This design was run with modified .lib files in place of the original ASAP7 PDK's. Gate delays, capacitances and power were changed (see the excerpt below), so these are not the results of the original ASAP7. The PDK's .lef, .gds and wire RC files are unchanged.

--- config.mk ---
export PLATFORM = asap7
export DESIGN_NAME = decoder_grant_arbiter_flat
export DESIGN_NICKNAME = d
export VERILOG_FILES = /design/src/rtl/decoder_grant_arbiter_if.sv /design/src/rtl/decoder_grant_arbiter.sv /design/src/flat_wrapper.sv
export SDC_FILE = /design/constraint.sdc
export NUM_CORES = 1
export LEC_CHECK = 0
export BUFFER_PORTS_ARGS = -buffer_cell BUFx2_ASAP7_75t_R
export CAP_MARGIN = 30
export CORE_MARGIN = 0.75
export CORE_UTILIZATION = 40
export CORNER = WC
export DETAILED_ROUTE_END_ITERATION = 7
export HOLD_SLACK_MARGIN = 15.0
export PLACE_DENSITY = 0.73
export SYNTH_ARGS = -nofsm -noshare
export SYNTH_HDL_FRONTEND = slang
export SYNTH_SLANG_ARGS = --single-unit
export WC_NLDM_LIB_FILES = /design/modified/asap7sc7p5t_AO_RVT_SS_nldm_211120.lib /design/modified/asap7sc7p5t_INVBUF_RVT_SS_nldm_220122.lib /design/modified/asap7sc7p5t_OA_RVT_SS_nldm_211120.lib /design/modified/asap7sc7p5t_SIMPLE_RVT_SS_nldm_211120.lib /design/modified/asap7sc7p5t_SEQ_RVT_SS_nldm_220123.lib
--- constraint.sdc ---
# times in ps, capacitances in fF
create_clock -name clk -period 1820 [get_ports clk]
set_input_delay 273 -clock clk [delete_from_list [all_inputs] [get_ports clk]]
set_output_delay 273 -clock clk [all_outputs]
set_load 1 [all_outputs]
--- src/rtl/decoder_grant_arbiter_if.sv ---
// Request/grant bundle between four requesters and the decoder grant arbiter.
// master: requester side drives req; slave: arbiter drives decoder select and status.
interface decoder_grant_arbiter_if;
    logic [3:0] req;
    logic       a;
    logic       b;
    logic [3:0] gnt;
    logic       gnt_vld;
    logic       busy;
    logic       timeout;

    modport master (
        output req,
        input  a, b, gnt, gnt_vld, busy, timeout
    );

    modport slave (
        input  req,
        output a, b, gnt, gnt_vld, busy, timeout
    );
endinterface

--- src/rtl/decoder_grant_arbiter.sv ---
// Round-robin arbiter sharing a 2-to-4 decoder (select {a,b}) among four requesters; 1-cycle grant latency.
// Grant held until release (or hold limit when DECODER_ARB_TIMEOUT_EN is defined), then a 1-cycle GAP.
module decoder_grant_arbiter #(
    parameter int MAX_HOLD = 8
) (
    input  logic                  clk,
    input  logic                  rst,
    decoder_grant_arbiter_if.slave bus
);
    typedef enum logic [1:0] {IDLE, GRANT, GAP} state_t;

    state_t     state, state_nx;
    logic [1:0] idx, idx_nx;
    logic [1:0] last, last_nx;
    logic [3:0] gnt, gnt_nx;
    logic       vld, vld_nx;
    logic       tmo, tmo_nx;
    logic [1:0] winner;
    logic [1:0] cand;
    logic       found;
    logic       hold_hit;

    if (MAX_HOLD < 1 || MAX_HOLD > 255) begin : g_bad_max_hold
        $error("MAX_HOLD must be in 1..255");
    end

`ifdef DECODER_ARB_TIMEOUT_EN
    localparam int HOLD_W = $clog2(MAX_HOLD + 1);
    logic [HOLD_W-1:0] hold_cnt, hold_nx;

    // Limit is checked before increment, so hold_cnt never reaches MAX_HOLD.
    assign hold_hit = (hold_cnt == HOLD_W'(MAX_HOLD - 1));

    always_ff @(posedge clk) begin
        if (rst) hold_cnt <= '0;
        else     hold_cnt <= hold_nx;
    end
`else
    assign hold_hit = 1'b0;
`endif

    // Scan last+1 .. last+4 (mod 4); the final step revisits last itself.
    always_comb begin
        winner = last;
        cand   = last;
        found  = 1'b0;
        for (int k = 1; k <= 4; k++) begin
            cand = last + k[1:0];
            if (!found && bus.req[cand]) begin
                winner = cand;
                found  = 1'b1;
            end
        end
    end

    always_comb begin
        state_nx = state;
        idx_nx   = idx;
        last_nx  = last;
        gnt_nx   = gnt;
        vld_nx   = vld;
        tmo_nx   = 1'b0;
`ifdef DECODER_ARB_TIMEOUT_EN
        hold_nx  = hold_cnt;
`endif
        case (state)
            IDLE: begin
                if (found) begin
                    state_nx = GRANT;
                    idx_nx   = winner;
                    gnt_nx   = 4'b0001 << winner;
                    vld_nx   = 1'b1;
`ifdef DECODER_ARB_TIMEOUT_EN
                    hold_nx  = '0;
`endif
                end
            end
            GRANT: begin
                if (!bus.req[idx]) begin
                    state_nx = GAP;
                    vld_nx   = 1'b0;
                    gnt_nx   = 4'b0000;
                    last_nx  = idx;
                end else if (hold_hit) begin
                    state_nx = GAP;
                    vld_nx   = 1'b0;
                    gnt_nx   = 4'b0000;
                    last_nx  = idx;
                    tmo_nx   = 1'b1;
                end else begin
`ifdef DECODER_ARB_TIMEOUT_EN
                    hold_nx  = hold_cnt + 1'b1;
`endif
                end
            end
            GAP:     state_nx = IDLE;
            default: state_nx = IDLE;
        endcase
    end

    always_ff @(posedge clk) begin
        if (rst) begin
            state <= IDLE;
            idx   <= 2'd0;
            last  <= 2'd3;
            gnt   <= 4'b0000;
            vld   <= 1'b0;
            tmo   <= 1'b0;
        end else begin
            state <= state_nx;
            idx   <= idx_nx;
            last  <= last_nx;
            gnt   <= gnt_nx;
            vld   <= vld_nx;
            tmo   <= tmo_nx;
        end
    end

    assign bus.a       = idx[1];
    assign bus.b       = idx[0];
    assign bus.gnt     = gnt;
    assign bus.gnt_vld = vld;
    assign bus.busy    = (state != IDLE);
    assign bus.timeout = tmo;
endmodule

--- src/flat_wrapper.sv ---
// flat-port wrapper written by rule: the top's interface ports become plain ports
module decoder_grant_arbiter_flat 
#(
    parameter int MAX_HOLD = 8
)
  (clk, rst, bus_req, bus_a, bus_b, bus_gnt, bus_gnt_vld, bus_busy, bus_timeout);
  decoder_grant_arbiter_if bus_i ();
  input  logic clk;
  input  logic rst;
  input wire logic [$bits(bus_i.req)-1:0] bus_req;
  output wire logic [$bits(bus_i.a)-1:0] bus_a;
  output wire logic [$bits(bus_i.b)-1:0] bus_b;
  output wire logic [$bits(bus_i.gnt)-1:0] bus_gnt;
  output wire logic [$bits(bus_i.gnt_vld)-1:0] bus_gnt_vld;
  output wire logic [$bits(bus_i.busy)-1:0] bus_busy;
  output wire logic [$bits(bus_i.timeout)-1:0] bus_timeout;
  assign bus_i.req = bus_req;
  assign bus_a = bus_i.a;
  assign bus_b = bus_i.b;
  assign bus_gnt = bus_i.gnt;
  assign bus_gnt_vld = bus_i.gnt_vld;
  assign bus_busy = bus_i.busy;
  assign bus_timeout = bus_i.timeout;
  decoder_grant_arbiter #(.MAX_HOLD(MAX_HOLD)) u_core (.clk(clk), .rst(rst), .bus(bus_i));
endmodule
--- asap7_excerpts/config.mk ---
# Some lines of asap7/config.mk
# The design's config.mk overrides what is set with ?=.
export DONT_USE_CELLS          = *x1p*_ASAP7* *xp*_ASAP7*
export DONT_USE_CELLS          += SDF* ICG*
export PLACE_DENSITY ?= 0.60
export MIN_ROUTING_LAYER       ?= M2
export MIN_CLK_ROUTING_LAYER   ?= M4
export MAX_ROUTING_LAYER       ?= M7
--- asap7_excerpts/tech.lef ---
# Some lines of asap7/lef/asap7_tech_1x_201209.lef
LAYER M2
  TYPE ROUTING ;
  DIRECTION HORIZONTAL ;
  WIDTH 0.018 ;
  PITCH 0.045 0.036 ;
END M2
LAYER M3
  TYPE ROUTING ;
  DIRECTION VERTICAL ;
  PITCH 0.036 ;
  WIDTH 0.018 ;
END M3
LAYER M4
  TYPE ROUTING ;
  DIRECTION HORIZONTAL ;
  PITCH 0.048 ;
  WIDTH 0.024 ;
END M4
LAYER M5
  TYPE ROUTING ;
  DIRECTION VERTICAL ;
  PITCH 0.048 ;
  WIDTH 0.024 ;
END M5
LAYER M6
  TYPE ROUTING ;
  DIRECTION HORIZONTAL ;
  PITCH 0.064 ;
  WIDTH 0.032 ;
END M6
LAYER M7
  TYPE ROUTING ;
  DIRECTION VERTICAL ;
  PITCH 0.064 ;
  WIDTH 0.032 ;
  TYPE ROUTING ;
  DIRECTION VERTICAL ;
END M7
# Some lines of asap7/lef/asap7sc7p5t_28_R_1x_220121a.lef
SITE asap7sc7p5t
  CLASS CORE ;
  SIZE 0.054 BY 0.270 ;
END asap7sc7p5t
--- asap7_excerpts/setRC.tcl ---
# Some lines of asap7/setRC.tcl
# Resistance in kohm and capacitance in fF, per um of wire. Final timing uses extracted values instead.
set_layer_rc -layer M2 -resistance 4.62311E-02 -capacitance 1.84542E-01
set_layer_rc -layer M3 -resistance 3.63251E-02 -capacitance 1.53955E-01
set_layer_rc -layer M4 -resistance 2.03083E-02 -capacitance 1.89434E-01
set_layer_rc -layer M5 -resistance 1.93005E-02 -capacitance 1.71593E-01
set_layer_rc -layer M6 -resistance 1.18619E-02 -capacitance 1.76146E-01
set_layer_rc -layer M7 -resistance 1.25311E-02 -capacitance 1.47030E-01
set_wire_rc -signal -resistance 3.23151E-02 -capacitance 1.73323E-01
set_wire_rc -clock -resistance 5.13971E-02 -capacitance 1.44549E-01
--- asap7_excerpts/modified/cells.lib ---
/* Modified .lib (not the original ASAP7 values) */
/* Excerpt of the modified library that the flow read. It holds, for a selection of cell families,
   the type with the most total area after synthesis of the first run. Some cells of the worst setup
   path after layout of the first run are included. Some of that path's arcs have their delay table,
   with only the index points near the path's slews and loads. Further tables are examples, with
   their first few index points only. Units and nominal conditions, the same in each file, are given
   once. Everything else is left out. */
/* /design/modified/asap7sc7p5t_AO_RVT_SS_nldm_211120.lib (modified) */
library (asap7sc7p5t_AO_RVT_SS_nldm_211120) {
  delay_model : table_lookup;
  capacitive_load_unit (1,ff);
  leakage_power_unit : "1pW";
  time_unit : "1ps";
  voltage_unit : "1V";
  nom_voltage : 0.63;
  lu_table_template (delay_template_7x7_x1) {
    variable_1 : input_net_transition;
    variable_2 : total_output_net_capacitance;
  }
  cell (AO32x1_ASAP7_75t_R) {
    area : 0.11664;
    leakage_power () {
      value : 2323.86;
    }
    pin (Y) {
      direction : output;
      function : "(A1 * A2 * A3) + (B1 * B2)";
      timing () {
        related_pin : "A1";
        timing_sense : positive_unate;
        timing_type : combinational;
        cell_rise (delay_template_7x7_x1) {
          index_1 ("5, 10");
          index_2 ("0.72, 1.44");
          values ( \
            "48.9607, 57.8591", \
            "51.0203, 59.9417" \
          );
        }
      }
    }
    pin (A1) {
      direction : input;
      capacitance : 0.336224;
      rise_capacitance : 0.334156;
      fall_capacitance : 0.336224;
    }
    pin (A2) {
      direction : input;
      capacitance : 0.275655;
      rise_capacitance : 0.275655;
      fall_capacitance : 0.273724;
    }
    pin (A3) {
      direction : input;
      capacitance : 0.310431;
      rise_capacitance : 0.310431;
      fall_capacitance : 0.30768;
    }
    pin (B1) {
      direction : input;
      capacitance : 0.299082;
      rise_capacitance : 0.299082;
      fall_capacitance : 0.298913;
    }
    pin (B2) {
      direction : input;
      capacitance : 0.268628;
      rise_capacitance : 0.268628;
      fall_capacitance : 0.265611;
    }
  }
}
/* /design/modified/asap7sc7p5t_INVBUF_RVT_SS_nldm_220122.lib (modified) */
library (asap7sc7p5t_INVBUF_RVT_SS_nldm_211120) {
  lu_table_template (delay_template_7x7_x1) {
    variable_1 : input_net_transition;
    variable_2 : total_output_net_capacitance;
  }
  cell (BUFx2_ASAP7_75t_R) {
    area : 0.0729;
    leakage_power () {
      value : 2527.11;
    }
    pin (Y) {
      direction : output;
      function : "A";
      timing () {
        related_pin : "A";
        timing_sense : positive_unate;
        timing_type : combinational;
        cell_fall (delay_template_7x7_x1) {
          index_1 ("20, 40, 80");
          index_2 ("1.44, 2.88");
          values ( \
            "54.3814, 62.0515", \
            "65.9822, 73.6651", \
            "84.2921, 92.4841" \
          );
        }
      }
    }
    pin (A) {
      direction : input;
      capacitance : 0.41533;
      rise_capacitance : 0.41533;
      fall_capacitance : 0.415227;
    }
  }
  cell (INVx1_ASAP7_75t_R) {
    area : 0.04374;
    leakage_power () {
      value : 1477.96;
    }
    pin (Y) {
      direction : output;
      function : "!A";
      timing () {
        related_pin : "A";
        timing_sense : negative_unate;
        timing_type : combinational;
        cell_fall (delay_template_7x7_x1) {
          index_1 ("80, 160, 320");
          index_2 ("0.72, 1.44");
          values ( \
            "41.4241, 55.1559", \
            "56.0559, 75.0174", \
            "75.0304, 101.745" \
          );
        }
      }
    }
    pin (A) {
      direction : input;
      capacitance : 0.538252;
      rise_capacitance : 0.538252;
      fall_capacitance : 0.537644;
    }
  }
}
/* /design/modified/asap7sc7p5t_OA_RVT_SS_nldm_211120.lib (modified) */
library (asap7sc7p5t_OA_RVT_SS_nldm_211120) {
  lu_table_template (delay_template_7x7_x1) {
    variable_1 : input_net_transition;
    variable_2 : total_output_net_capacitance;
  }
  cell (OA211x2_ASAP7_75t_R) {
    area : 0.11664;
    leakage_power () {
      value : 2222.27;
    }
    pin (Y) {
      direction : output;
      function : "(A1 * B * C) + (A2 * B * C)";
      timing () {
        related_pin : "A1";
        timing_sense : positive_unate;
        timing_type : combinational;
        cell_rise (delay_template_7x7_x1) {
          index_1 ("5, 10, 20");
          index_2 ("1.44, 2.88, 5.76");
          values ( \
            "70.3711, 82.5066, 102.821", \
            "72.9518, 85.0576, 105.396", \
            "78.4598, 90.601, 110.904" \
          );
        }
      }
    }
    pin (A1) {
      direction : input;
      capacitance : 0.303187;
      rise_capacitance : 0.301536;
      fall_capacitance : 0.303187;
    }
    pin (A2) {
      direction : input;
      capacitance : 0.32254;
      rise_capacitance : 0.32254;
      fall_capacitance : 0.322239;
    }
    pin (B) {
      direction : input;
      capacitance : 0.244511;
      rise_capacitance : 0.244511;
      fall_capacitance : 0.241156;
    }
    pin (C) {
      direction : input;
      capacitance : 0.251355;
      rise_capacitance : 0.251355;
      fall_capacitance : 0.24674;
    }
  }
}
/* /design/modified/asap7sc7p5t_SIMPLE_RVT_SS_nldm_211120.lib (modified) */
library (asap7sc7p5t_SIMPLE_RVT_SS_nldm_211120) {
  lu_table_template (delay_template_7x7_x1) {
    variable_1 : input_net_transition;
    variable_2 : total_output_net_capacitance;
  }
  power_lut_template (power_template_7x7_x1) {
    variable_1 : input_transition_time;
    variable_2 : total_output_net_capacitance;
  }
  cell (AND2x2_ASAP7_75t_R) {
    area : 0.08748;
    leakage_power () {
      value : 4065.23;
    }
    pin (Y) {
      direction : output;
      function : "(A * B)";
      timing () {
        related_pin : "A";
        timing_sense : positive_unate;
        timing_type : combinational;
        cell_rise (delay_template_7x7_x1) {
          index_1 ("5, 10, 20");
          index_2 ("1.44, 2.88, 5.76");
          values ( \
            "33.4313, 40.1346, 51.9412", \
            "35.116, 41.816, 53.6309", \
            "38.2109, 44.89, 56.7012" \
          );
        }
      }
    }
    pin (A) {
      direction : input;
      capacitance : 0.357997;
      rise_capacitance : 0.357997;
      fall_capacitance : 0.349723;
    }
    pin (B) {
      direction : input;
      capacitance : 0.39231;
      rise_capacitance : 0.39191;
      fall_capacitance : 0.39231;
    }
  }
  cell (NAND2x1_ASAP7_75t_R) {
    area : 0.08748;
    leakage_power () {
      value : 1825.62;
    }
    pin (Y) {
      direction : output;
      function : "(!A) + (!B)";
      timing () {
        related_pin : "A";
        timing_sense : negative_unate;
        timing_type : combinational;
        cell_rise (delay_template_7x7_x1) {
          index_1 ("5, 10");
          index_2 ("0.72, 1.44, 2.88");
          values ( \
            "21.8895, 28.8303, 42.4196", \
            "24.2939, 31.2943, 44.94" \
          );
        }
      }
      internal_power () {
        related_pin : "B";
        rise_power (power_template_7x7_x1) {
          index_1 ("5, 10, 20");
          index_2 ("0.72, 1.44, 2.88");
          values ( \
            "0.187349, 0.193209, 0.197472", \
            "0.179655, 0.186992, 0.192074", \
            "0.17368, 0.177638, 0.185047" \
          );
        }
      }
    }
    pin (A) {
      direction : input;
      capacitance : 0.739919;
      rise_capacitance : 0.739919;
      fall_capacitance : 0.713936;
    }
    pin (B) {
      direction : input;
      capacitance : 0.739555;
      rise_capacitance : 0.739482;
      fall_capacitance : 0.739555;
    }
  }
  cell (NOR2x1_ASAP7_75t_R) {
    area : 0.08748;
    leakage_power () {
      value : 1636.56;
    }
    pin (Y) {
      direction : output;
      function : "(!A * !B)";
      timing () {
        related_pin : "A";
        timing_sense : negative_unate;
        timing_type : combinational;
        cell_rise (delay_template_7x7_x1) {
          index_1 ("5, 10, 20");
          index_2 ("0.72, 1.44");
          values ( \
            "23.9849, 31.9831", \
            "26.7921, 34.8496", \
            "31.6518, 39.7695" \
          );
        }
      }
      internal_power () {
        related_pin : "B";
        rise_power (power_template_7x7_x1) {
          index_1 ("5, 10");
          index_2 ("0.72, 1.44");
          values ( \
            "0.223829, 0.227086", \
            "0.217828, 0.221735" \
          );
        }
      }
    }
    pin (A) {
      direction : input;
      capacitance : 0.648741;
      rise_capacitance : 0.630033;
      fall_capacitance : 0.648741;
    }
    pin (B) {
      direction : input;
      capacitance : 0.659401;
      rise_capacitance : 0.659401;
      fall_capacitance : 0.658212;
    }
  }
  cell (OR2x2_ASAP7_75t_R) {
    area : 0.08748;
    leakage_power () {
      value : 2043.6;
    }
    pin (Y) {
      direction : output;
      function : "(A) + (B)";
      timing () {
        related_pin : "A";
        timing_sense : positive_unate;
        timing_type : combinational;
        cell_rise (delay_template_7x7_x1) {
          index_1 ("5, 10");
          index_2 ("1.44, 2.88");
          values ( \
            "40.0221, 48.163", \
            "42.9112, 51.0443" \
          );
        }
      }
    }
    pin (A) {
      direction : input;
      capacitance : 0.326393;
      rise_capacitance : 0.320604;
      fall_capacitance : 0.326393;
    }
    pin (B) {
      direction : input;
      capacitance : 0.335906;
      rise_capacitance : 0.335906;
      fall_capacitance : 0.335212;
    }
  }
  cell (TIELOx1_ASAP7_75t_R) {
    area : 0.04374;
    leakage_power () {
      value : 3.307;
    }
    pin (L) {
      direction : output;
      function : "0";
    }
  }
}
/* /design/modified/asap7sc7p5t_SEQ_RVT_SS_nldm_220123.lib (modified) */
library (asap7sc7p5t_SEQ_RVT_SS_nldm_220123) {
  lu_table_template (delay_template_7x7) {
    variable_1 : input_net_transition;
    variable_2 : total_output_net_capacitance;
  }
  power_lut_template (passive_power_template_7x1) {
    variable_1 : input_transition_time;
  }
  cell (DFFHQNx1_ASAP7_75t_R) {
    area : 0.2916;
    leakage_power () {
      value : 5635.35;
    }
    pin (QN) {
      direction : output;
      function : "IQN";
      timing () {
        related_pin : "CLK";
        timing_sense : non_unate;
        timing_type : rising_edge;
        cell_rise (delay_template_7x7) {
          index_1 ("20, 40, 80");
          index_2 ("1.44, 2.88, 5.76");
          values ( \
            "142.701, 164.474, 201.215", \
            "154.529, 176.302, 213.037", \
            "172.555, 194.334, 231.072" \
          );
        }
      }
    }
    pin (CLK) {
      direction : input;
      capacitance : 0.35731;
      rise_capacitance : 0.357254;
      fall_capacitance : 0.35731;
      internal_power () {
        when : "(!D * !QN)";
        fall_power (passive_power_template_7x1) {
          index_1 ("5, 10");
          values ( \
            "0.347503, 0.345883" \
          );
        }
      }
    }
    pin (D) {
      direction : input;
      capacitance : 0.419781;
      rise_capacitance : 0.419781;
      fall_capacitance : 0.414926;
    }
    ff (IQN,IQNN) {
      clocked_on : "CLK";
      next_state : "!D";
    }
  }
}
# results with the modified .lib
## After elaboration in Yosys (flattened, before gate mapping)

Index checks and enable logic that the tools add are counted.

| storage, ports and cells | value |
|---|---|
| register bits after elaboration | 11 |
| memories | 0 |
| memory bits (read-only) | 0 |
| input bits | 6 |
| output and inout port bits | 9 |
| memory bits (writable) | 0 |
| latch bits | 0 |

| cells by class | value |
|---|---|
| equal/unequal tests | 3 |
| add/sub/neg operators | 3 |
| bitwise operators | 1 |
| multiply operators | 0 |
| order comparisons | 5 |
| shift operators | 1 |
| div/mod/pow operators | 0 |
| reductions and logical operators | 13 |
| multiplexer cells | 28 |

Operator list:

| kind | count |
|---|---|
| 2-bit by 3-bit less-than comparator with 1-bit output, second input constant | 5 |
| 2-bit 2-to-1 mux | 7 |
| 1-bit 2-to-1 mux | 11 |
| 1-bit binary-select mux with 2-bit select | 5 |
| 4-bit 2-to-1 mux | 2 |
| 4-bit case mux with 2 select lines | 1 |
| 2-bit AND reduction | 3 |
| 2-bit adder, second input constant | 2 |
| 2-bit case mux with 2 select lines | 1 |
| 2-bit nonzero test | 2 |
| 1-bit by 2-bit << shifter with 4-bit output, first input constant | 1 |
| 1-bit logical AND | 3 |
| 1-bit logical NOT | 3 |
| 3-bit AND reduction | 1 |
| 2-bit by 1-bit adder with 2-bit output, second input constant | 1 |
| 2-bit by 1-bit == test with 1-bit output, second input constant | 1 |
| 2-bit logical NOT | 1 |
| 2-bit by 1-bit inequality test with 1-bit output, second input constant | 1 |
| 2-bit inequality test, second input constant | 1 |
| 1-bit case mux with 2 select lines | 1 |
| 1-bit NOT | 1 |

## Depth between registers and ports, before layout

Gate-level depths: netlist of the first run.

| logic depth | value |
|---|---|
| word-level depth | 16 |
| mapped depth | 6 |

## Worst setup path before layout of the first run

OpenSTA, ideal clock, no wires.

| timing | value |
|---|---|
| kind | input to register |
| start point | input port bus_req[2] |
| end point | register u_core.last[1] |
| library setup time | 49.4 ps |
| data required time | 1,770.6 ps |
| data arrival time | 655.1 ps |
| path slack | 1,115.5 ps |
| stages | 6 |
| cell sequence | NAND2x1 -> OA211x2 -> OAI21x1 -> OR2x2 -> AO21x1 -> BUFx6f |

| on the way | value |
|---|---|
| longest elaborated chain between the ends | 4 |

RTL lines:

| element | RTL line | source |
|---|---|---|
| start: declaration | flat_wrapper.sv:10 | `input wire logic [$bits(bus_i.req)-1:0] bus_req;` |
| 1-bit binary-select mux with 2-bit select | decoder_grant_arbiter.sv:79 | `if (!bus.req[idx]) begin` |
| 1-bit 2-to-1 mux (implied by the code) | decoder_grant_arbiter.sv:79 |  |
| 1-bit NOT (no source line) | - |  |
| 2-bit AND reduction (no source line) | - |  |
| end signal: assignment | decoder_grant_arbiter.sv:112 | `last <= last_nx;` |
| end: declaration | decoder_grant_arbiter.sv:14 | `logic [1:0] last, last_nx;` |

Every way passes these cells. The select of a mux whose other input is x is not followed.
A chain may end at the register's enable or synchronous reset.

## Final worst setup path of the first run

| timing | value |
|---|---|
| start point | register u_core.idx[0] |
| end point | output port bus_b |

RTL lines:

| element | RTL line | source |
|---|---|---|
| start: declaration | decoder_grant_arbiter.sv:13 | `logic [1:0] idx, idx_nx;` |
| start signal: assignment | decoder_grant_arbiter.sv:111 | `idx <= idx_nx;` |
| end: declaration | flat_wrapper.sv:12 | `output wire logic [$bits(bus_i.b)-1:0] bus_b;` |

No word-level cell between the ends.

## The excerpt's cells in the synthesized netlist of the first run

Cells by type:

| cell type | count | area (sq um) |
|---|---|---|
| DFFHQNx1 | 11 | 3.208 |
| NAND2x1 | 8 | 0.700 |
| NOR2x1 | 8 | 0.700 |
| BUFx2 | 9 | 0.656 |
| OA211x2 | 5 | 0.583 |
| INVx1 | 13 | 0.569 |
| AO32x1 | 4 | 0.467 |
| OR2x2 | 2 | 0.175 |
| AND2x2 | 1 | 0.087 |
| TIELOx1 | 1 | 0.044 |
| other types (13) | 21 | 2.362 |
| total | 83 | 9.550 |

## Slew, load and delay along the final worst setup path of the first run

Loads are pin plus wire capacitance. Wire resistance can move a delay away from a plain table lookup.

| launch | value |
|---|---|
| kind | register to output |
| clock arrival at the launching flip-flop | 96.0 ps |

Arcs:

| cell type | timing arc | transitions | input wire delay (ps) | slew at the input (ps) | fanout | output load (fF) | cell delay (ps) |
|---|---|---|---|---|---|---|---|
| DFFHQNx1 | CLK->QN | rise->rise | 0.0 | 45.3 | 6 | 4.03 | 193.2 |
| INVx1 | A->Y | rise->fall | 0.3 | 132.2 | 2 | 0.86 | 54.2 |
| BUFx2 | A->Y | fall->fall | 0.0 | 60.7 | 1 | 1.12 | 73.7 |

| end of the path | value |
|---|---|
| data arrival time | 417.5 ps |
| data required time | 1,547.0 ps |
| path slack | 1,129.5 ps |

# results with the modified .lib
==> metrics.md, run 1 <==
| Metric | Value |
|---|---|
| RSZ-0062 raised after global routing | `no` |
| CP Launch Type | `flip-flop` |
| FF-to-FF End | `u_core.last[1]$_SDFFE_PP1P_` |
| Most frequent cells after synthesis | `INVx1 (13), DFFHQNx1 (11), BUFx2 (9)` |
| Die area | `about 41 sq um` |
| Ratio of cells with drive above 1 in the final layout | `approximately a third` |
| Critical path class | `flip-flop to output port` |
| Crit path buf inv count | `2` |
| Stages on the worst setup path | `2` |
| Clk sinks | `11` |
| Setup crit end kind | `output port` |
| F_max | `1.448 GHz` |
| GRT Util Overall | `roughly 5.3%` |
| Leakage | `between 150 and 200 nW` |
| Final min period | `just under 700 ps` |
| Syn Nets | `89` |
| Async S/R FF share, synth | `0%` |
| Vias per cell | `between 5 and 6` |
| M4 Usage GRT | `under 10%` |
| Layout area overhead | `12.52%` |
| Cell Area, Synth | `9.550 sq um` |
| Final setup margin | `between 1000 and 1500 ps` |
| Post-CTS Hold Buffers | `0` |
| Area fraction of the dominant cell type after synthesis | `~34%` |
| Routed via count | `between 600 and 700` |
| Fin crit share | `a little under two fifths` |
| Routed wire per std cell | `~1.2 microns` |
| CTS resizes | `0` |
| Crit-path cells | `INVx1 > BUFx2` |
| Chip Width | `between 6 and 7 microns` |
| DRT Wirelength | `~150 microns` |
| GP Congestion | `between 0.4 and 0.5` |
| Vias in the first global route | `around 660` |
| Post-synth top area cell | `DFFHQNx1` |
| Most common flop cell mapped by yosys | `DFFHQNx1` |
| GRT Max-Usage Layer | `M2` |
| GRT overflow | `0` |
| Top-count cell post-synth | `INVx1` |
| # DRC | `0` |
| Root Driver | `BUFx2` |
| DR iter-0 viols | `29` |
| Reg clk slew, reported paths | `roughly 45 ps` |
| CP max-delay cell | `DFFHQNx1` |
| Critical Path Start | `u_core.idx[0]$_SDFFE_PP0P_` |
| Worst Hold Class | `flip-flop to flip-flop` |
| Yosys warning count | `1` |
| Slew HR | `44.60%` |
| Worst-Margin Slew | `177.3 ps` |
| Final Hold Fails | `0` |
| Cells after Synth | `83` |
| Port buffer count | `13` |
| Post-CTS Setup Inserts | `0` |
| Status | `completed` |
| DR pass1 iterations | `3` |
| Initial Util | `between 40% and 50%` |
| Setup violators final | `0` |
| CTS Buf Count | `3` |
| Register bit total from synthesis | `11` |
| CP top delay family | `flip-flops` |
| Worst skew pair latency | `96 ps` |
| End point of the critical path | `bus_b` |
| Grt M2 use | `a little over a tenth` |
| Required time of the critical path | `~1500 ps` |
| Final Max Tran Viols | `0` |
| Synth top area cells | `DFFHQNx1 (34%), NAND2x1 (7.3%), NOR2x1 (7.3%)` |
| # IOs | `15` |
| Final TNS setup | `0 ps` |
| Worst path max stage delay | `between 150 and 200 ps` |
| H-tree lvl count | `1` |
| CTS Buffer Depth | `2` |
| Die height | `~6.4 microns` |
| Sequential area share after synthesis | `between 30% and 40%` |
| Depth of the most critical reg-to-reg path | `5` |
| Max Cap Viol | `0` |
| Final nets | `95` |
| Core area | `around 22 sq um` |
| Antenna-violating nets left | `0` |
| Pre-CTS setup slack | `1068 ps` |
| Critical Path AT | `~420 ps` |
| Post-synthesis cell type count | `23` |
| R2r setup slk | `roughly 1200 ps` |
| Diodes inserted | `0` |
| FP Rows | `17` |
| GR Layer Usage M3 | `between 10% and 20%` |
| P per Cell Area | `roughly 1400 mW/mm^2` |
| Syn_area_per_cell | `approximately 0.12 sq um` |
| CTS tree | `built` |
| Dpl hpwl | `between 100 and 150 microns` |
| First-pass GRT wire length | `between 200 and 300 microns` |
| Pin count of the biggest net entering global routing | `13` |
| RR Startpoint | `u_core.idx[1]$_SDFFE_PP0P_` |
| Setup Skew | `~5.4 ps` |
| Peak supply drop | `between 300 and 400 uV` |
| Crit Path Max Fanout | `6` |
## stage by stage
step | util [%] | cells | hold WS (ps) | area, sq um | total power (W)
2_1_floorplan | - | 83 | 190.0 | 9.550 | 0.00001168
3_3_place_gp | 46.86 | 118 | 196.3 | 10.45 | 0.00001197
3_5_place_dp | 46.86 | 118 | 196.8 | 10.45 | 0.00001202
4_1_cts | 48.17 | 122 | 200.1 | 10.75 | 0.00001535
5_1_grt | 48.17 | 122 | 207.6 | 10.75 | 0.00001608
6_report | 48.17 | 122 | 200.1 | 10.75 | 0.00001519
## placed cells by master, fill, tap and decap left out, types with 4 or more instances in the layout
master    netlist  layout
AO32x1          4       4
NAND2x1         8       8
BUFx2           9      17
OA211x2         5       5
AO21x1          5       5
INVx1          13      13
DFFHQNx1       11      11
NOR2x1          8       8
## kinds of logic after synthesis
group                  Yosys count  share of synthesized area [%]
AO/OA/AOI/OAI                   21                          24.27
other                            1                         0.4580
buffers and inverters           26                          17.71
flip-flops                      11                          33.59
AND/OR/NAND/NOR                 24                          23.97
## layout make-up
type	instances	area (sq um)
Tie cell	1	0.04374
Multi-Input combinational cell	45	4.607
Clock buffer	4	0.2916
Sequential cell	11	3.208
Tap cell	34	0.9914
Inverter	14	0.6561
Fill cell	138	11.56
Timing Repair Buffer	13	0.9477
## tightest hold or removal path, cell delays in order, from the launching register on
cell      delay (ps)
DFFHQNx1         166
NAND2x1           30
AO21x1            49
## power by group
group / leakage (nW) / internal (W) / switching, W
Clock: 5.05 / 0.00000185 / 0.00000152
Sequential: 56.6 / 0.00000544 / 0.000000883
Combinational: 107 / 0.00000309 / 0.00000224
## per-layer routing
| layer | wire, microns | vias to the layer above |
|---|---|---|
| M1 | - | 273 |
| M2 | 61 | 314 |
| M3 | 71 | 35 |
| M4 | 11 | 9 |
| M5 | 5 | 0 |
| M6 | 0 | 0 |
| M7 | 0 | - |
## flip-flops by register name, summed over array words and instances (netlist names)
name,cells
u_core.bus.gnt,4
u_core.idx,2
u_core.last,2
u_core.state,2
u_core.bus.gnt_vld,1
## worst min path at each step
stage | startpoint | to | slack (ps) | cells past startpoint
finish | u_core.last[0]$_SDFFE_PP1P_ | u_core.last[0]$_SDFFE_PP1P_ | 200 | 2
global route | u_core.bus.gnt_vld$_SDFFE_PP0P_ | u_core.bus.gnt_vld$_SDFFE_PP0P_ | 208 | 2
CTS | u_core.bus.gnt_vld$_SDFFE_PP0P_ | u_core.bus.gnt_vld$_SDFFE_PP0P_ | 200 | 2
detailed placement | u_core.bus.gnt_vld$_SDFFE_PP0P_ | u_core.bus.gnt_vld$_SDFFE_PP0P_ | 197 | 2
global placement | u_core.bus.gnt_vld$_SDFFE_PP0P_ | u_core.bus.gnt_vld$_SDFFE_PP0P_ | 196 | 2
floorplan | u_core.state[0]$_SDFFE_PP0P_ | u_core.state[0]$_SDFFE_PP0P_ | 190 | 2
Power figures use the tool's default switching activity.
==> run 2, diff against run 1 <==
- ABC_AREA: default -> 1
- PLACE_DENSITY: 0.73 -> 0.71
- clock period: 1820 -> 636 ps (I/O delays scaled with it)
# results with the modified .lib
==> run 2 against run 1 <==
The flow now finishes with violations (negative setup slack); hold slack lost 160 ps; utilization rose by 3.0 points; clock skew is 1.4 ps lower; via count is 47% higher; sequential cell count unchanged; largest power group is now combinational cells.
==> metrics.md, run 2 <==
| Metric | Value |
|---|---|
| Area fraction of the dominant cell type after synthesis | `a little under a quarter` |
| Final min period | `about 700 ps` |
| Setup crit end kind | `flip-flop` |
| Leakage | `slightly below 300 nW` |
| M2 WL | `a little over 80 microns` |
| Crit Path Max Fanout | `8` |
| Yosys warning count | `1` |
| Routed wire per std cell | `1.152 microns` |
| DR pass1 iterations | `2` |
| Post-synthesis cell type count | `26` |
| CTS tree | `built` |
| F_max | `1.427 GHz` |
| Port buffer count | `13` |
| GRT Util Overall | `5.760%` |
| Fin crit share | `110.2%` |
| Dpl hpwl | `~180 microns` |
| Most common flop cell mapped by yosys | `DFFHQNx1` |
| Syn Nets | `~120` |
| Commonest non-fill, non-tap cells in the layout | `NAND2x1 (21), BUFx2 (17), BUFx3 (15)` |
| CTS resizes | `0` |
| Vias in the first global route | `980` |
| Internal power | `0.00007623 W` |
| Setup violators final | `8` |
| # IOs | `15` |
| Part of the power in the clock network | `between 7 and 8%` |
| Post-synth top area cell | `DFFHQNx1` |
| CTS Buf Count | `3` |
| Status | `finished with violations` |
| DRT Wirelength | `about 210 microns` |
| CTS Buffer Depth | `2` |
| Vias per cell | `5.038` |
| Setup Skew | `4.030 ps` |
| RSZ-0062 raised after global routing | `yes` |
| Die area | `approximately 53 sq um` |
| Core area | `approximately 33 sq um` |
| GRT Max-Usage Layer | `M3` |
| Commonest non-fill, non-tap cell in the layout | `NAND2x1` |
| # DRC | `0` |
| M3 WL | `109 microns` |
| Switching share of power | `between 40 and 50%` |
| Critical path class | `flip-flop to flip-flop` |
| First-pass GRT wire length | `387 microns` |
| Final Hold Fails | `0` |
| Layout area overhead | `24.35%` |
| Syn_area_per_cell | `approximately 0.12 sq um` |
| Final setup margin | `-64.67 ps` |
| P per Cell Area | `between 7000 and 8000 mW/mm^2` |
| Largest register FFs | `4` |
| Top-count cell post-synth | `NAND2x1` |
| Max Cap Viol | `0` |
| GR Layer Usage M3 | `about an eighth` |
| Reg clk slew, reported paths | `~47 ps` |
| CP Launch Type | `flip-flop` |
| Worst skew pair latency | `96 ps` |
| Peak supply drop | `around 3500 uV` |
| Combinational Power Share | `73.9%` |
| Diodes inserted | `0` |
| Failing checks | `negative setup slack` |
| Slew HR | `55.59%` |
| Register bit total from synthesis | `11` |
| Sw Pwr | `between 0.00005 and 0.00006 W` |
| M4 Usage GRT | `around 1.6%` |
| Cells after Synth | `roughly 120` |
| Cell Area, Synth | `between 10 and 15 sq um` |
| Worst hold margin | `~42 ps` |
| Pin count of the biggest net entering global routing | `10` |
| Sequential fraction of design power | `18.6%` |
| Inst Count DP | `around 180` |
| Grt M2 use | `approximately 11%` |
| Required time of the critical path | `695 ps` |
| Clk sinks | `11` |
| Fin util | `between 50 and 60%` |
| Most frequent cells after synthesis | `NAND2x1 (21), INVx1 (14), AOI21x1 (12)` |
| DR iter-0 viols | `19` |
| Die height | `~7.3 microns` |
| Ratio of cells with drive above 1 in the final layout | `a little over two fifths` |
| Initial Util | `about 41%` |
| H-tree lvl count | `1` |
| Post-CTS Hold Buffers | `0` |
| GP Congestion | `0.4836` |
| WL M4 | `8 microns` |
| Root Driver | `BUFx2` |
| Final nets | `about 150` |
| Routed via count | `927` |
| Chip Width | `7.303 microns` |
| Sequential area share after synthesis | `a little under a quarter` |
| Final Instance Count excl. Fillers | `roughly 180` |
| Antenna-violating nets left | `0` |
| Reg with most FFs | `u_core.bus.gnt` |
| GRT overflow | `0` |
| Async S/R FF share, synth | `0%` |
| Worst-Margin Slew | `between 100 and 150 ps` |
| Critical Path AT | `760 ps` |
| FP Rows | `21` |
| Worst Hold Class | `input pin to flip-flop` |
| Synth top area cells | `DFFHQNx1 (24%), NAND2x1 (14%), AOI21x1 (10%)` |
| Final Max Tran Viols | `0` |
-- run 2: cell count changes in the layout (fill, tap and decap cells not counted), moves of 5 or more --
cell	previous run	this run
BUFx3	0	15
NAND2x1	8	21
AOI21x1	2	12
AND2x2	1	8
NAND2x2	0	6
OA211x2	5	0
-- run 2: logic make-up (layout without fill, tap and decap cells) --
group                     Yosys count  after routing  synth area share (%)
AOI/OAI and AO/OA                  25             25                 21.21
xor gates and xnor gates            2              2                 2.381
buffers and inverters              26             53                 13.10
DFF                                11             11                 23.81
other                               1              1                0.3247
and+or+nand+nor                    50             50                 39.18
-- run 2: worst paths after layout --
path / from / to / slack, ps / cells past startpoint
max reg2reg: u_core.last[0]$_SDFFE_PP1P_ / u_core.bus.gnt[1]$_SDFFE_PP0P_ / -65 / 11
max: u_core.last[0]$_SDFFE_PP1P_ / u_core.bus.gnt[1]$_SDFFE_PP0P_ / -65 / 11
min reg2reg: u_core.idx[0]$_SDFFE_PP0P_ / u_core.idx[0]$_SDFFE_PP0P_ / 167 / 1
min: rst / u_core.bus.gnt[0]$_SDFFE_PP0P_ / 42 / 2
-- run 2: repair_timing --
item | CTS | global route
pin swaps | 8 | 2
endpoints found under the setup margin | 8 | 8
endpoints found under the hold margin | 0 | 0
setup buffers | 2 | 1
-- run 2: final cells by class --
class                      count  area, sq um
fill                         179        16.01
timing repair buffer          29        2.406
tie                            1      0.04374
sequential                    11        3.208
multi-input combinational     77        8.456
clock buffer                   4       0.2916
tap                           42        1.225
inverter                      20        1.123
-- run 2: metrics by stage --
stage,setup slack [ps],TNS [ps],instance area [sq um],power (W)
after floorplan,-32.12,-164.0,13.47,0.00009907
after global placement,-46.90,-238.4,16.20,0.0001180
after global routing,-102.8,-726.2,16.75,0.0001378
after detailed placement,-59.28,-337.3,16.20,0.0001187
final,-64.67,-451.7,16.75,0.0001301
after CTS,-71.34,-397.3,16.66,0.0001300
-- run 2: layer usage --
layer  part of all wire (%)  vias to the layer above
M7                        0                        -
M6                        0                        0
M5                      5.2                        0
M4                      3.8                       17
M3                       51                       22
M2                       39                      481
M1                        -                      407
-- run 2: power by group through the flow --
stage / Combinational (W) / Clock, W / Sequential [W]
after CTS: 0.0000959 / 0.00000983 / 0.0000242
after global placement: 0.0000933 / 0 / 0.0000247
after global routing: 0.000103 / 0.0000105 / 0.0000245
final: 0.0000962 / 0.00000972 / 0.0000242
after detailed placement: 0.0000939 / 0 / 0.0000248
after floorplan: 0.0000746 / 0 / 0.0000244
-- run 2: critical path, stage by stage, from the launching register on --
cell and delay, ps:
DFFHQNx1 158, BUFx6f 86, INVx11 32, NAND2x2 27, NAND2x2 37, INVx3 29, NAND2x2 39, OAI21x1 70
BUFx3 81, AOI21x1 41, NAND2x1 30, AOI21x1 31
==> run 3, diff against run 2 <==
- CELL_PAD_IN_SITES_DETAIL_PLACEMENT: default -> 0
- CELL_PAD_IN_SITES_GLOBAL_PLACEMENT: default -> 2
- CORE_UTILIZATION: 40 -> 36
- PLACE_DENSITY: 0.71 -> 0.8
# results with the modified .lib
==> run 3 against run 2 <==
Clock skew is 2.1 ps higher; highest routed layer unchanged; hold slack gained 1.4 ps; clock power increased by 0.6%; power up 1.5%; critical path depth unchanged; wire length is 0.47% higher; the flow still finishes with violations (negative setup slack); via count decreased by 0.32%; combinational power up 2.1%; fmax up 0.47%.
==> metrics.md, run 3 (same netlist as run 2, synthesis figures left out) <==
| Metric | Value |
|---|---|
| Status | `finished with violations` |
| Failing checks | `negative setup slack` |
| Die area | `approximately 58 sq um` |
| Die height | `between 7 and 8 microns` |
| # DRC | `0` |
| Fin crit share | `109.6%` |
| Slew HR | `56.47%` |
| Layout area overhead | `26.30%` |
| Largest register FFs | `4` |
| GP Congestion | `approximately 0.49` |
| CP Launch Type | `flip-flop` |
| Commonest non-fill, non-tap cells in the layout | `NAND2x1 (21), BUFx2 (17), BUFx3 (15)` |
| Ratio of cells with drive above 1 in the final layout | `around 43%` |
| CTS tree | `built` |
| CTS Buffer Depth | `2` |
| Final min period | `roughly 700 ps` |
| Sequential fraction of design power | `roughly 18%` |
| FP Rows | `22` |
| Fillers | `approximately 200` |
| Worst path max stage delay | `160 ps` |
| Vias in the first global route | `987` |
| CP max-delay cell | `DFFHQNx1` |
| Crit-path cells | `BUFx6f > INVx11 > NAND2x2 > NAND2x2 > INVx2 > NAND2x2 > OAI21x1 > BUFx3 > AOI21x1 > NAND2x1 > AOI21x1` |
| Routed wire per std cell | `approximately 1.1 microns` |
| Combinational Power Share | `between 70 and 80%` |
| Required time of the critical path | `slightly below 700 ps` |
| Commonest non-fill, non-tap cell in the layout | `NAND2x1` |
| DRT Wirelength | `approximately 210 microns` |
| P per Cell Area | `slightly below 8000 mW/mm^2` |
| Port buffer count | `13` |
| Setup violators final | `8` |
| Depth of the most critical reg-to-reg path | `11` |
| Vias per cell | `about 5` |
| Worst Hold Class | `input pin to flip-flop` |
| RSZ-0062 raised after global routing | `yes` |
| F_max | `around 1.4 GHz` |
| Routed via count | `between 900 and 1k` |
| Critical path class | `flip-flop to flip-flop` |
| WL M4 | `11 microns` |
| Max Cap Viol | `0` |
| Initial Util | `between 30% and 40%` |
| Final setup margin | `-61.37 ps` |
| Part of the power in the clock network | `roughly 7.4%` |
| Leakage | `a little under 300 nW` |
| GRT overflow | `0` |
| # IOs | `15` |
| Reg with most FFs | `u_core.bus.gnt` |
| Root Driver | `BUFx2` |
| Diodes inserted | `0` |
| Setup Skew | `between 6 and 7 ps` |
| Internal power | `between 0.00007 and 0.00008 W` |
| Sw Pwr | `0.00005373 W` |
| GRT Util Overall | `under 10%` |
| First-pass GRT wire length | `between 300 and 400 microns` |
| Dpl hpwl | `about 180 microns` |
| M2 WL | `84 microns` |
| H-tree lvl count | `1` |
| Final Max Tran Viols | `0` |
| DR iter-0 viols | `10` |
| M3 WL | `105 microns` |
| Critical Path AT | `755 ps` |
| Switching share of power | `roughly two fifths` |
| Final TNS setup | `-406.3 ps` |
| Chip Width | `7.617 microns` |
| Crit Path Max Fanout | `8` |
| Clk sinks | `11` |
| Reg clk slew, reported paths | `47 ps` |
| Worst hold path stage count | `2` |
| Final Hold Fails | `0` |
| Worst-Margin Slew | `139.3 ps` |
| Antenna-violating nets left | `0` |
| Final nets | `150` |
| Total power | `0.0001321 W` |
| Peak supply drop | `~1700 uV` |
| Pin count of the biggest net entering global routing | `10` |
| Setup crit end kind | `flip-flop` |
| Worst skew pair latency | `97 ps` |
| DR pass1 iterations | `2` |
| CTS Buf Count | `3` |
| Cell repeated most along the worst path | `NAND2x2` |
| Core area | `~36 sq um` |
## run 3: per-layer routing
metal / part of all wire [%] / vias up / track usage, %
M2: 39 / 468 / 10.39
M6: 0 / 0 / 0
M5: 5.2 / 0 / 2.276
M3: 49 / 32 / 10.81
M4: 5.2 / 16 / 1.149
M7: 0 / - / 0
M1: - / 408 / -
## run 3: path summary, 6_finish.rpt
kind / startpoint / slack, ps / to
hold reg to reg: u_core.bus.gnt[2]$_SDFFE_PP0P_ / 178 / u_core.bus.gnt[2]$_SDFFE_PP0P_
hold / removal: rst / 43 / u_core.bus.gnt[1]$_SDFFE_PP0P_
setup reg to reg: u_core.last[0]$_SDFFE_PP1P_ / -61 / u_core.bus.gnt[3]$_SDFFE_PP0P_
setup / recovery: u_core.last[0]$_SDFFE_PP1P_ / -61 / u_core.bus.gnt[3]$_SDFFE_PP0P_
## run 3: final cells by class
type,instances,area (sq um),area share [%]
multi-input combinational,77,8.515,50.04
clock buffer,4,0.2916,1.714
tie,1,0.04374,0.2571
timing repair buffer,30,2.552,15.00
inverter,20,1.123,6.598
sequential,11,3.208,18.85
tap,44,1.283,7.541
## run 3: power by group through the flow
stage | logic, W | clock network [W] | registers, W
floorplan | 0.0000746 | 0 | 0.0000244
detailed placement | 0.0000946 | 0 | 0.0000248
finish | 0.0000982 | 0.00000978 | 0.0000241
global placement | 0.0000946 | 0 | 0.0000248
global route | 0.000105 | 0.0000106 | 0.0000246
CTS | 0.0000983 | 0.0000100 | 0.0000242
## run 3: per-stage QoR
step                      util (%)  worst slack [ps]  hold WS, ps  instances  area, sq um
after floorplan                  -            -32.12        150.1        115        13.47
final                        46.94            -61.37        43.30        187        17.01
after global placement       45.09            -64.19        162.9        180        16.34
after global routing         46.94            -100.2        44.44        187        17.01
after CTS                    46.62            -64.69        42.94        187        16.90
after detailed placement     45.09            -68.99        164.9        180        16.34
## run 3: worst max-delay path: cells and delay by family, from the launching register on
family | cells | cell delay, ps
DFF | 1 | 160
buffers and inverters | 4 | 231
and+or+nand+nor | 4 | 125
AOI/OAI and AO/OA | 3 | 139
## run 3: what timing repair did
item | 4_1_cts | 5_1_grt
resized for setup | 0 | 3
pin swaps | 5 | 1
hold buffers | 0 | 0
setup endpoints to repair | 8 | 10
endpoints found under the hold margin | 0 | 0
setup buffers | 3 | 0
